### config.mk
export PLATFORM = ihp-sg13g2
export DESIGN_NAME = srl2par_ctrl
export DESIGN_NICKNAME = d
export VERILOG_FILES = /design/src/rtl/srl2par_ctrl.sv
export SDC_FILE = /design/constraint.sdc
export NUM_CORES = 1
export LEC_CHECK = 0
export BUFFER_PORTS_ARGS = -buffer_cell sg13g2_buf_2
export CELL_PAD_IN_SITES_DETAIL_PLACEMENT = 1
export CELL_PAD_IN_SITES_GLOBAL_PLACEMENT = 2
export CORE_MARGIN = 24
export CORE_UTILIZATION = 43
export CTS_BUF_LIST = sg13g2_buf_8
export CTS_CLUSTER_SIZE = 4
export DETAILED_ROUTE_END_ITERATION = 10
export PLACE_DENSITY_LB_ADDON = 0.1
export REMOVE_ABC_BUFFERS = 1
export SLEW_MARGIN = 20
export SYNTH_ARGS = -nofsm -noshare
export SYNTH_HDL_FRONTEND = slang
export SYNTH_SLANG_ARGS = --single-unit
### constraint.sdc
create_clock -name clk -period 1.8 [get_ports clk]
set_clock_uncertainty 0.15 [all_clocks]
set_input_delay 0.36 -clock clk [delete_from_list [all_inputs] [get_ports clk]]
set_output_delay 0.36 -clock clk [all_outputs]
set_load 0.05 [all_outputs]
### src/rtl/srl2par_ctrl.sv
// Serial-to-parallel framing controller: hunts a 4-bit sync, collects W=4*NIBBLES bits LSB-first (parity via SRL2PAR_CTRL_PARITY_EN).
// Latency: par_valid rises 1 cycle after the last data bit (or after the parity bit when parity is enabled).
// Backpressure: one-entry output slot; a word completing while the slot is full is dropped and sets sticky ovf.
module srl2par_ctrl #(
    parameter int         NIBBLES = 2,
    parameter logic [3:0] SYNC    = 4'b1101
) (
    input  logic                 clk,
    input  logic                 rst_,
    input  logic                 en,
    input  logic                 srl,
    input  logic                 srl_vld,
    output logic [4*NIBBLES-1:0] par,
    output logic                 par_valid,
    input  logic                 par_ready,
    output logic                 busy,
    output logic                 ovf,
    output logic                 par_err,
    input  logic                 flag_clr
);

    localparam int W  = 4 * NIBBLES;
    localparam int CW = $clog2(W);

    typedef enum logic [1:0] {
        ST_IDLE    = 2'd0,
        ST_HUNT    = 2'd1,
`ifdef SRL2PAR_CTRL_PARITY_EN
        ST_COLLECT = 2'd2,
        ST_PARITY  = 2'd3
`else
        ST_COLLECT = 2'd2
`endif
    } state_t;

    state_t          r_state;
    logic [3:0]      r_hunt_sr;
    logic [CW-1:0]   r_cnt;
    logic [W-1:0]    r_shift;
    logic [W-1:0]    r_par;
    logic            r_par_valid;
    logic            r_ovf;
    logic            r_busy;

    logic [3:0]      w_hunt_nxt;
    logic [W-1:0]    w_shift_nxt;
    logic [W-1:0]    w_word;
    logic            w_last_bit;
    logic            w_slot_free;
    logic            w_deliver;

    assign w_hunt_nxt  = {srl, r_hunt_sr[3:1]};
    assign w_last_bit  = (r_cnt == CW'(W - 1));
    // A word may load on the same edge the current one is consumed.
    assign w_slot_free = !r_par_valid || par_ready;

    always_comb begin
        w_shift_nxt        = r_shift;
        w_shift_nxt[r_cnt] = srl;
    end

`ifdef SRL2PAR_CTRL_PARITY_EN
    logic r_par_err;
    logic w_par_ok;
    logic w_par_bad;

    assign w_par_ok  = (srl == ^r_shift);
    assign w_word    = r_shift;
    assign w_deliver = en && srl_vld && (r_state == ST_PARITY) && w_par_ok;
    assign w_par_bad = en && srl_vld && (r_state == ST_PARITY) && !w_par_ok;
    assign par_err   = r_par_err;
`else
    assign w_word    = w_shift_nxt;
    assign w_deliver = en && srl_vld && (r_state == ST_COLLECT) && w_last_bit;
    assign par_err   = 1'b0;
`endif

    always_ff @(posedge clk) begin
        if (!rst_) begin
            r_state     <= ST_IDLE;
            r_hunt_sr   <= 4'd0;
            r_cnt       <= '0;
            r_shift     <= '0;
            r_par       <= '0;
            r_par_valid <= 1'b0;
            r_ovf       <= 1'b0;
            r_busy      <= 1'b0;
`ifdef SRL2PAR_CTRL_PARITY_EN
            r_par_err   <= 1'b0;
`endif
        end else begin
            if (r_par_valid && par_ready) begin
                r_par_valid <= 1'b0;
            end
            // Clears come first so a same-cycle set takes priority.
            if (flag_clr) begin
                r_ovf     <= 1'b0;
`ifdef SRL2PAR_CTRL_PARITY_EN
                r_par_err <= 1'b0;
`endif
            end
            if (w_deliver) begin
                if (w_slot_free) begin
                    r_par       <= w_word;
                    r_par_valid <= 1'b1;
                end else begin
                    r_ovf <= 1'b1;
                end
            end
`ifdef SRL2PAR_CTRL_PARITY_EN
            if (w_par_bad) begin
                r_par_err <= 1'b1;
            end
`endif

            if (!en) begin
                r_state <= ST_IDLE;
                r_busy  <= 1'b0;
            end else begin
                case (r_state)
                    ST_IDLE: begin
                        r_state   <= ST_HUNT;
                        r_busy    <= 1'b1;
                        r_hunt_sr <= 4'd0;
                    end
                    ST_HUNT: begin
                        if (srl_vld) begin
                            r_hunt_sr <= w_hunt_nxt;
                            if (w_hunt_nxt == SYNC) begin
                                r_state <= ST_COLLECT;
                                r_cnt   <= '0;
                            end
                        end
                    end
                    ST_COLLECT: begin
                        if (srl_vld) begin
                            r_shift <= w_shift_nxt;
                            r_cnt   <= r_cnt + CW'(1);
                            if (w_last_bit) begin
`ifdef SRL2PAR_CTRL_PARITY_EN
                                r_state   <= ST_PARITY;
`else
                                r_state   <= ST_HUNT;
                                r_hunt_sr <= 4'd0;
`endif
                            end
                        end
                    end
`ifdef SRL2PAR_CTRL_PARITY_EN
                    ST_PARITY: begin
                        if (srl_vld) begin
                            r_state   <= ST_HUNT;
                            r_hunt_sr <= 4'd0;
                        end
                    end
`endif
                    default: begin
                        r_state <= ST_IDLE;
                        r_busy  <= 1'b0;
                    end
                endcase
            end
        end
    end

    assign par       = r_par;
    assign par_valid = r_par_valid;
    assign ovf       = r_ovf;
    assign busy      = r_busy;

endmodule
==> metrics, run 1 <==
status complete, no violations; top cell type by total area after synthesis dfrbpq_1; CTS root buffer buf_8; PostCTS Resize Cnt 0; fin. max-slew vios 0; Post-CTS Setup Bufs 0; gr ovfl total 0; crit path launch type register; sequential share of the synthesized area 49.2%; global-route wire length before repair 7.60 mm; post-synth top area share 49.2%; largest net degree at the start of global routing 9; die area 15800 um2; Avg Inst Size Synth 16.9 um2; Synth Register Bits 26; CTS sink count 26; CP delay by family, top simple AND/OR/NAND/NOR gates; Antenna Violating Nets Remaining 0; synthesis-to-finish area growth 14.0%; ys flop type dfrbpq_1; Via Count 1098; n_diodes 0; DPL Wire Length 3.72 mm; vias in the first global route 1236; final critical-path required period 1.49 ns; final instance area 2950 um2; setup_tns 0 ns; fin util 53.2%; crit end category register; Tot Pwr 1.17 mW; Slew Limit Headroom 86.2%; CP Data Required Time 1.67 ns; DRC Markers 0; CTS Buf Count 5; Placed Cells 194; Starting Density 46.7%; share of cells above drive strength 1 13.9%; core box area 5550 um2; Leak 153 nW; top post-synthesis cells by area dfrbpq_1 49%, mux2_1 4.9%, o21ai_1 4.6%; Worst path most repeated cell buf_1; critical path's slowest cell nor4_2; CTS hold repair buffers 0; Max Clock Freq 672 MHz; final WL 4.58 mm; CTS tree built; Synth Cell Area 2590 um2; post-synthesis simple-gate area fraction 26.5%; compound-gate portion of the synthesized area 10.7%; PD cells 397 nW/um2; WP buf/inv 2; Max VDD drop 5.08 mV; initial antenna violation count 0; Post-Place Setup Slack 0.255 ns; Vias/cell 5.46; unrepaired setup endpoints after global routing false; crit share post-route 82.7%; crit path cell chain buf_1 > nand3_1 > nor4_2 > buf_1 > nor2b_1 > nor3_1; Yosys cell types 34; post-synthesis xor/xnor area fraction 0.560%; # rows 19; maximum fanout along the worst path 7; Metal2 Routed Length 2.50 mm; Worst-Skew Late Latency 0.14 ns; Pre-antenna DRT Iters 3; Worst-Margin Slew 0.345 ns; Tap Count 0; post-synthesis cell count 153; fin nets 208; most frequent cells in the layout 26 x dfrbpq_1, 26 x tiehi, 17 x buf_2; Crit Path Class register to register; Routability Congestion 0.489; wire length on Metal4 0 um; Non-Filler Instances 201; Hold Vio Cnt, Final 0; IO Port Bufs 17; max-fanout violation count 0; final worst slack 0.312 ns; largest family of logic cells by synthesized area simple AND/OR/NAND/NOR gates; starting DRC count in detailed routing 66; Max clock buf depth 2; Crit path largest cell delay 0.30 ns; yosys warns 1; DR WL Metal3 2.08 mm; multiplexer area fraction after synthesis 4.90%; Worst-path clk slew 0.03 ns; Final Setup Violations 0; total of max-cap violations 0; I/O pins 19; Die Span X 126 um; gr usage total 4.26%; crit path DAT 1.36 ns; cell area after placement 2830 um2; Min Hold Slack 0.145 ns; routed length per instance 22.8 um; H-tree levels 2; DIE HEIGHT 126 um; HP Class register to register
## registers in the layout, summed over array words and instances, names as in the netlist
signal     cells
busy           1
r_state        2
ovf            1
r_cnt          3
par_valid      1
par            8
r_shift        7
r_hunt_sr      3
## logic make-up (layout without fill, tap and decap cells)
kind of cell | after synthesis | after routing
multiplexers | 7 | 7
XOR/XNOR | 1 | 1
buffers and inverters | 16 | 39
other | 2 | 27
flip-flops | 26 | 26
AO/OA/AOI/OAI | 28 | 28
AND/OR/NAND/NOR | 73 | 73
## layer usage
| layer | share of wire, % | track usage (%) | vias to the layer above |
|---|---|---|---|
| Metal1 | - | - | 614 |
| Metal5 | 0 | 0 | - |
| Metal3 | 45 | 7.15 | 0 |
| Metal2 | 55 | 10.2 | 484 |
| Metal4 | 0 | 0 | 0 |
## power by group
group          switching, mW  internal [mW]  total, mW
logic                 0.0291         0.0114     0.0405
registers            0.00156          0.785      0.787
clock network          0.138          0.208      0.347
total                  0.169           1.00       1.17
## tightest hold or removal path, stage by stage, from the launching register on
cell	delay [ns]
dfrbpq_1	0.17
nand2_1	0.04
o21ai_1	0.05
## path summary, 6_finish.rpt
path                 start  cells after the start  endpoint  slack [ns]
hold reg to reg     par[7]                      2    par[7]        0.14
hold / removal      par[7]                      2    par[7]        0.14
setup / recovery  r_cnt[2]                      6    par[0]        0.31
setup reg to reg  r_cnt[2]                      6    par[0]        0.31
## cells in the mapped netlist (all sizes together), types with 6 or more instances
library cell and count:
a21oi 8, and2 6, buf 8, dfrbpq 26, inv 8, mux2 7, nand2 16, nand2b 8
nor2 8, nor2b 6, nor3 11, o21ai 13
## area by class of cell
type	count	area, um2
clock inverters	2	10.9
repair buffers	24	205
clock buffers	5	118
tie cells	27	196
flip-flops and latches	26	1270
multi-input cells	109	1110
inverters	8	43.5
fillers	393	2600
No activity file was read; power rests on OpenSTA's default activity.
==> inputs of run 2 (changes only) <==
CORE_UTILIZATION = 36   (was 43)
clock period = 1.34 ns   (was 1.8 ns; I/O delays follow)
==> run 2 against run 1 <==
Flip-flop and latch count did not move; first-iteration DRC count down 41%; register-to-register slack got worse by 0.19 ns; largest power group unchanged.
==> metrics, run 2 (synthesis gave the netlist of run 1 again) <==
status complete, no violations; Hold Vio Cnt, Final 0 (unchanged); Crit Path Class register to register; WP buf/inv 1 (-1); Antenna Violating Nets Remaining 0 (unchanged); unrepaired setup endpoints after global routing false; largest net degree at the start of global routing 9 (unchanged); Vias/cell 5.56 (+1.7%); fin. max-slew vios 0 (unchanged); Max Clock Freq 820 MHz (+22%); crit path DAT 1.10 ns (-0.26 ns); crit path launch type register; CP Data Required Time 1.22 ns (-0.45 ns); Max clock buf depth 2 (unchanged); CTS root buffer buf_8; critical path's slowest cell dfrbpq_1; Die Span X 133 um (+5.7%); final critical-path required period 1.22 ns (-0.268 ns); # rows 21 (+2); DPL Wire Length 3.88 mm (+4.4%); maximum fanout along the worst path 7 (unchanged); DIE HEIGHT 133 um (+5.7%); Post-CTS Setup Bufs 0 (unchanged); CTS tree built; PostCTS Resize Cnt 0 (unchanged); initial antenna violation count 0 (unchanged); global-route wire length before repair 7.80 mm (+2.6%); DRC Markers 0 (unchanged); most frequent cells in the layout 26 x dfrbpq_1, 26 x tiehi, 18 x buf_2; CP delay by family, top simple AND/OR/NAND/NOR gates; Max VDD drop 3.84 mV (-24%); H-tree levels 2 (unchanged); Leak 221 nW (+44%); routed length per instance 23.1 um (+1.2%); fin nets 215 (+3.4%); fin util 44.8% (-8.4 points); max-fanout violation count 0 (unchanged); crit end category register; CTS sink count 26 (unchanged); starting DRC count in detailed routing 39 (-41%); Worst-path clk slew 0.03 ns (about the same); CTS hold repair buffers 0 (unchanged); Slew Limit Headroom 90.9% (+4.6 points); Tap Count 0 (unchanged); total of max-cap violations 0 (unchanged); final WL 4.80 mm (+4.7%); HP Class register to register; gr usage total 3.92% (-0.33 points); core box area 6710 um2 (+21%); Via Count 1156 (+5.3%); synthesis-to-finish area growth 16.0%; n_diodes 0 (unchanged); crit path cell chain nand3_1 > nor4_2 > buf_1 > nor2b_1 > nor3_1; vias in the first global route 1265 (+2.3%); setup_tns 0 ns (unchanged); Routability Congestion 0.500 (+2.3%); IO Port Bufs 17 (unchanged); Worst-Margin Slew 0.229 ns (-0.116 ns); Worst-Skew Late Latency 0.14 ns (about the same); CTS Buf Count 5 (unchanged); Final Setup Violations 0 (unchanged); max reg flops 8 (unchanged); crit share post-route 91.0% (+8.4 points); I/O pins 19 (unchanged); PD cells 528 nW/um2 (+33%); Crit path largest cell delay 0.25 ns (-0.05 ns); share of cells above drive strength 1 13.9% (about the same); Starting Density 38.6% (-8.0 points); die area 17600 um2 (+12%); gr ovfl total 0 (unchanged); Pre-antenna DRT Iters 4 (+1)
[run 2: changes by cell type in the layout (fill, tap and decap cells not counted), sizes merged]
cell	previous run	this run
buf	29	36
[run 2: path summary, 6_finish.rpt]
kind	startpoint	end	slack (ns)	depth (start not counted)
max	r_cnt[2]	par[0]	0.12	5
min	par[7]	par[7]	0.14	2
min reg2reg	par[7]	par[7]	0.14	2
max reg2reg	r_cnt[2]	par[0]	0.12	5
[run 2: area by class of cell]
| type | count | area (um2) |
|---|---|---|
| Clock buffer | 5 | 118 |
| Sequential cell | 26 | 1270 |
| Multi-Input combinational cell | 109 | 1110 |
| Clock inverter | 2 | 10.9 |
| Tie cell | 27 | 196 |
| Inverter | 8 | 43.5 |
| Fill cell | 487 | 3700 |
| Timing Repair Buffer | 31 | 258 |
[run 2: power by group]
group          internal [mW]  switching (mW)
clock network          0.280           0.193
registers               1.05         0.00212
logic                 0.0164          0.0401
total                   1.35           0.235
[run 2: per-layer routing]
metal	vias up	track usage, %	wire [um]
Metal5	-	0	0
Metal4	0	0	2
Metal3	2	6.22	2110
Metal2	525	9.90	2690
Metal1	629	-	-
[run 2: worst min-delay path, cell delays in order (launching register included)]
cell	delay, ns
dfrbpq_1	0.17
nand2_1	0.04
o21ai_1	0.05
[run 2: metrics by stage]
stage               area (um2)  cells  power, mW  setup slack, ns  hold WS, ns
floorplan                 2620    170       1.10            0.121        0.123
global placement          2860    199       1.12           0.0884        0.137
detailed placement        2860    199       1.12           0.0537        0.140
CTS                       2990    206       1.60            0.101        0.150
global route              3010    208       1.64          0.00309        0.165
finish                    3010    208       1.59            0.120        0.143
==> inputs of run 3 (changes only) <==
PLACE_DENSITY_LB_ADDON = 0.08   (was 0.1)
==> run 3 against run 2 <==
Power fell by 0.23%; count of clock-buffer cells in the layout stayed put; register-to-register slack about the same; non-clock buffer count is the same; critical endpoint is now r_shift[5]; cell area hardly changed; flip-flop and latch count is the same; clock power fell by 0.8%; setup slack improved by 0.0087 ns; maximum frequency rose by 0.72%.
==> metrics, run 3 (synthesis gave the netlist of run 1 again) <==
synthesis-to-finish area growth 16.1% (about the same); Worst-Margin Slew 0.268 ns (+0.0394 ns); most frequent cells in the layout 26 x dfrbpq_1, 26 x tiehi, 19 x buf_2; FF-to-FF path depth 4 (-1); Flop pwr share 66.8% (+0.2 points); largest net degree at the start of global routing 9 (unchanged); fin util 44.9% (about the same); Max Clock Freq 826 MHz (+0.72%); Leak 222 nW (+0.58%); Final Setup Violations 0 (unchanged); Comb power frac 3.6% (about the same); Hold Path Stages 2 (unchanged); Multi-input gate area 1110 um2 (unchanged); crit path DAT 1.09 ns (about the same); Worst-Skew Late Latency 0.14 ns (about the same); design internal power 1.35 mW (about the same); CTS tree built; DIE HEIGHT 133 um (unchanged); sw power 0.230 mW (-1.9%); gr ovfl total 0 (unchanged); starting DRC count in detailed routing 40 (+2.6%); unrepaired setup endpoints after global routing false; HP Class register to register; crit share post-route 90.4% (-0.65 points); core box area 6710 um2 (unchanged); Tap Count 0 (unchanged); gr usage total 3.75% (-0.18 points); PD cells 526 nW/um2 (-0.29%); fin nets 215 (unchanged); DPL Wire Length 3.76 mm (-3.0%); Worst-path clk slew 0.03 ns (about the same); CP Data Required Time 1.22 ns (about the same); fill count 484 (-0.62%); max reg flops 8 (unchanged); initial antenna violation count 0 (unchanged); routed length per instance 22.3 um (-3.6%); vias in the first global route 1252 (-1.0%); Hold Vio Cnt, Final 0 (unchanged); CTS root buffer buf_8; # rows 21 (unchanged); die area 17600 um2 (unchanged); R2R Setup Slk 0.13 ns (about the same); status complete, no violations; crit path launch type register; n_diodes 0 (unchanged); global-route wire length before repair 7.42 mm (-4.8%); Vias/cell 5.51 (-0.87%); max-fanout violation count 0 (unchanged); maximum fanout along the worst path 7 (unchanged); Crit path largest cell delay 0.27 ns (+0.02 ns); final WL 4.63 mm (-3.6%); crit end category register; DRC Markers 0 (unchanged); Clock power frac 29.6% (-0.2 points); critical path's slowest cell nor4_1; Routability Congestion 0.503 (+0.56%); Max VDD drop 2.99 mV (-22%); H-tree levels 2 (unchanged); CTS Buf Count 5 (unchanged); Starting Density 38.6% (unchanged); Max clock buf depth 2 (unchanged); Sw Share 14.6% (-0.25 points); Die Span X 133 um (unchanged); crit path cell chain nand2b_2 > nor4_1 > mux2_1 > and2_1; CTS sink count 26 (unchanged); Slew Limit Headroom 89.3% (-1.6 points); share of cells above drive strength 1 14.4% (+0.48 points); I/O pins 19 (unchanged); final critical-path required period 1.21 ns (-0.00873 ns); Antenna Violating Nets Remaining 0 (unchanged); total of max-cap violations 0 (unchanged); Crit Path Class register to register; Tot Pwr 1.58 mW (-0.23%); register area 1270 um2 (unchanged); setup_tns 0 ns (unchanged); Via Count 1146 (-0.87%); IO Port Bufs 17 (unchanged); fin. max-slew vios 0 (unchanged); Pre-antenna DRT Iters 4 (unchanged)
==> run 3: timing repair <==
| action | CTS | global route |
|---|---|---|
| endpoints found under the hold margin | 0 | 0 |
| gates resized for setup | 0 | 1 |
| setup endpoints to repair | 0 | 1 |
| hold buffers | 0 | 0 |
| setup buffers | 0 | 0 |
==> run 3: power groups by stage <==
stage                     clock (mW)  sequential [mW]  combinational (mW)
final                          0.469             1.06              0.0572
after CTS                      0.485             1.06              0.0564
after global routing           0.514             1.06              0.0643
after detailed placement           0             1.07              0.0565
after global placement             0             1.07              0.0557
after floorplan                    0             1.07              0.0281
==> run 3: worst paths after layout <==
check        startpoint          to
max reg2reg    r_cnt[1]  r_shift[5]
max            r_cnt[1]  r_shift[5]
min              par[3]      par[3]
min reg2reg      par[3]      par[3]
==> run 3: area by class of cell <==
class / instances / area share (%)
Sequential cell: 26 / 42.3
Multi-Input combinational cell: 109 / 36.8
Timing Repair Buffer: 31 / 8.62
Tie cell: 27 / 6.51
Clock buffer: 5 / 3.92
Inverter: 8 / 1.45
Clock inverter: 2 / 0.362
==> run 3: worst max-delay path, delay by kind of cell, from the launching register on <==
family	cells	cell delay [ns]
flip-flops	1	0.23
AND/OR/NAND/NOR	3	0.50
multiplexers	1	0.22
==> run 3: per-layer routing <==
| layer | GRT usage [%] | up-vias | wire [um] |
|---|---|---|---|
| Metal3 | 5.88 | 4 | 2040 |
| Metal4 | 0 | 0 | 15 |
| Metal1 | - | 629 | - |
| Metal5 | 0 | - | 0 |
| Metal2 | 9.53 | 513 | 2570 |
==> run 3: stage by stage <==
step                instance area, um2  hold WS, ns  setup WS [ns]  cells
global placement                  2880        0.136         0.0492    201
floorplan                         2620        0.123          0.121    170
detailed placement                2880        0.135         0.0513    201
CTS                               3010        0.145          0.106    208
global route                      3010        0.155         0.0153    208
finish                            3010        0.140          0.129    208
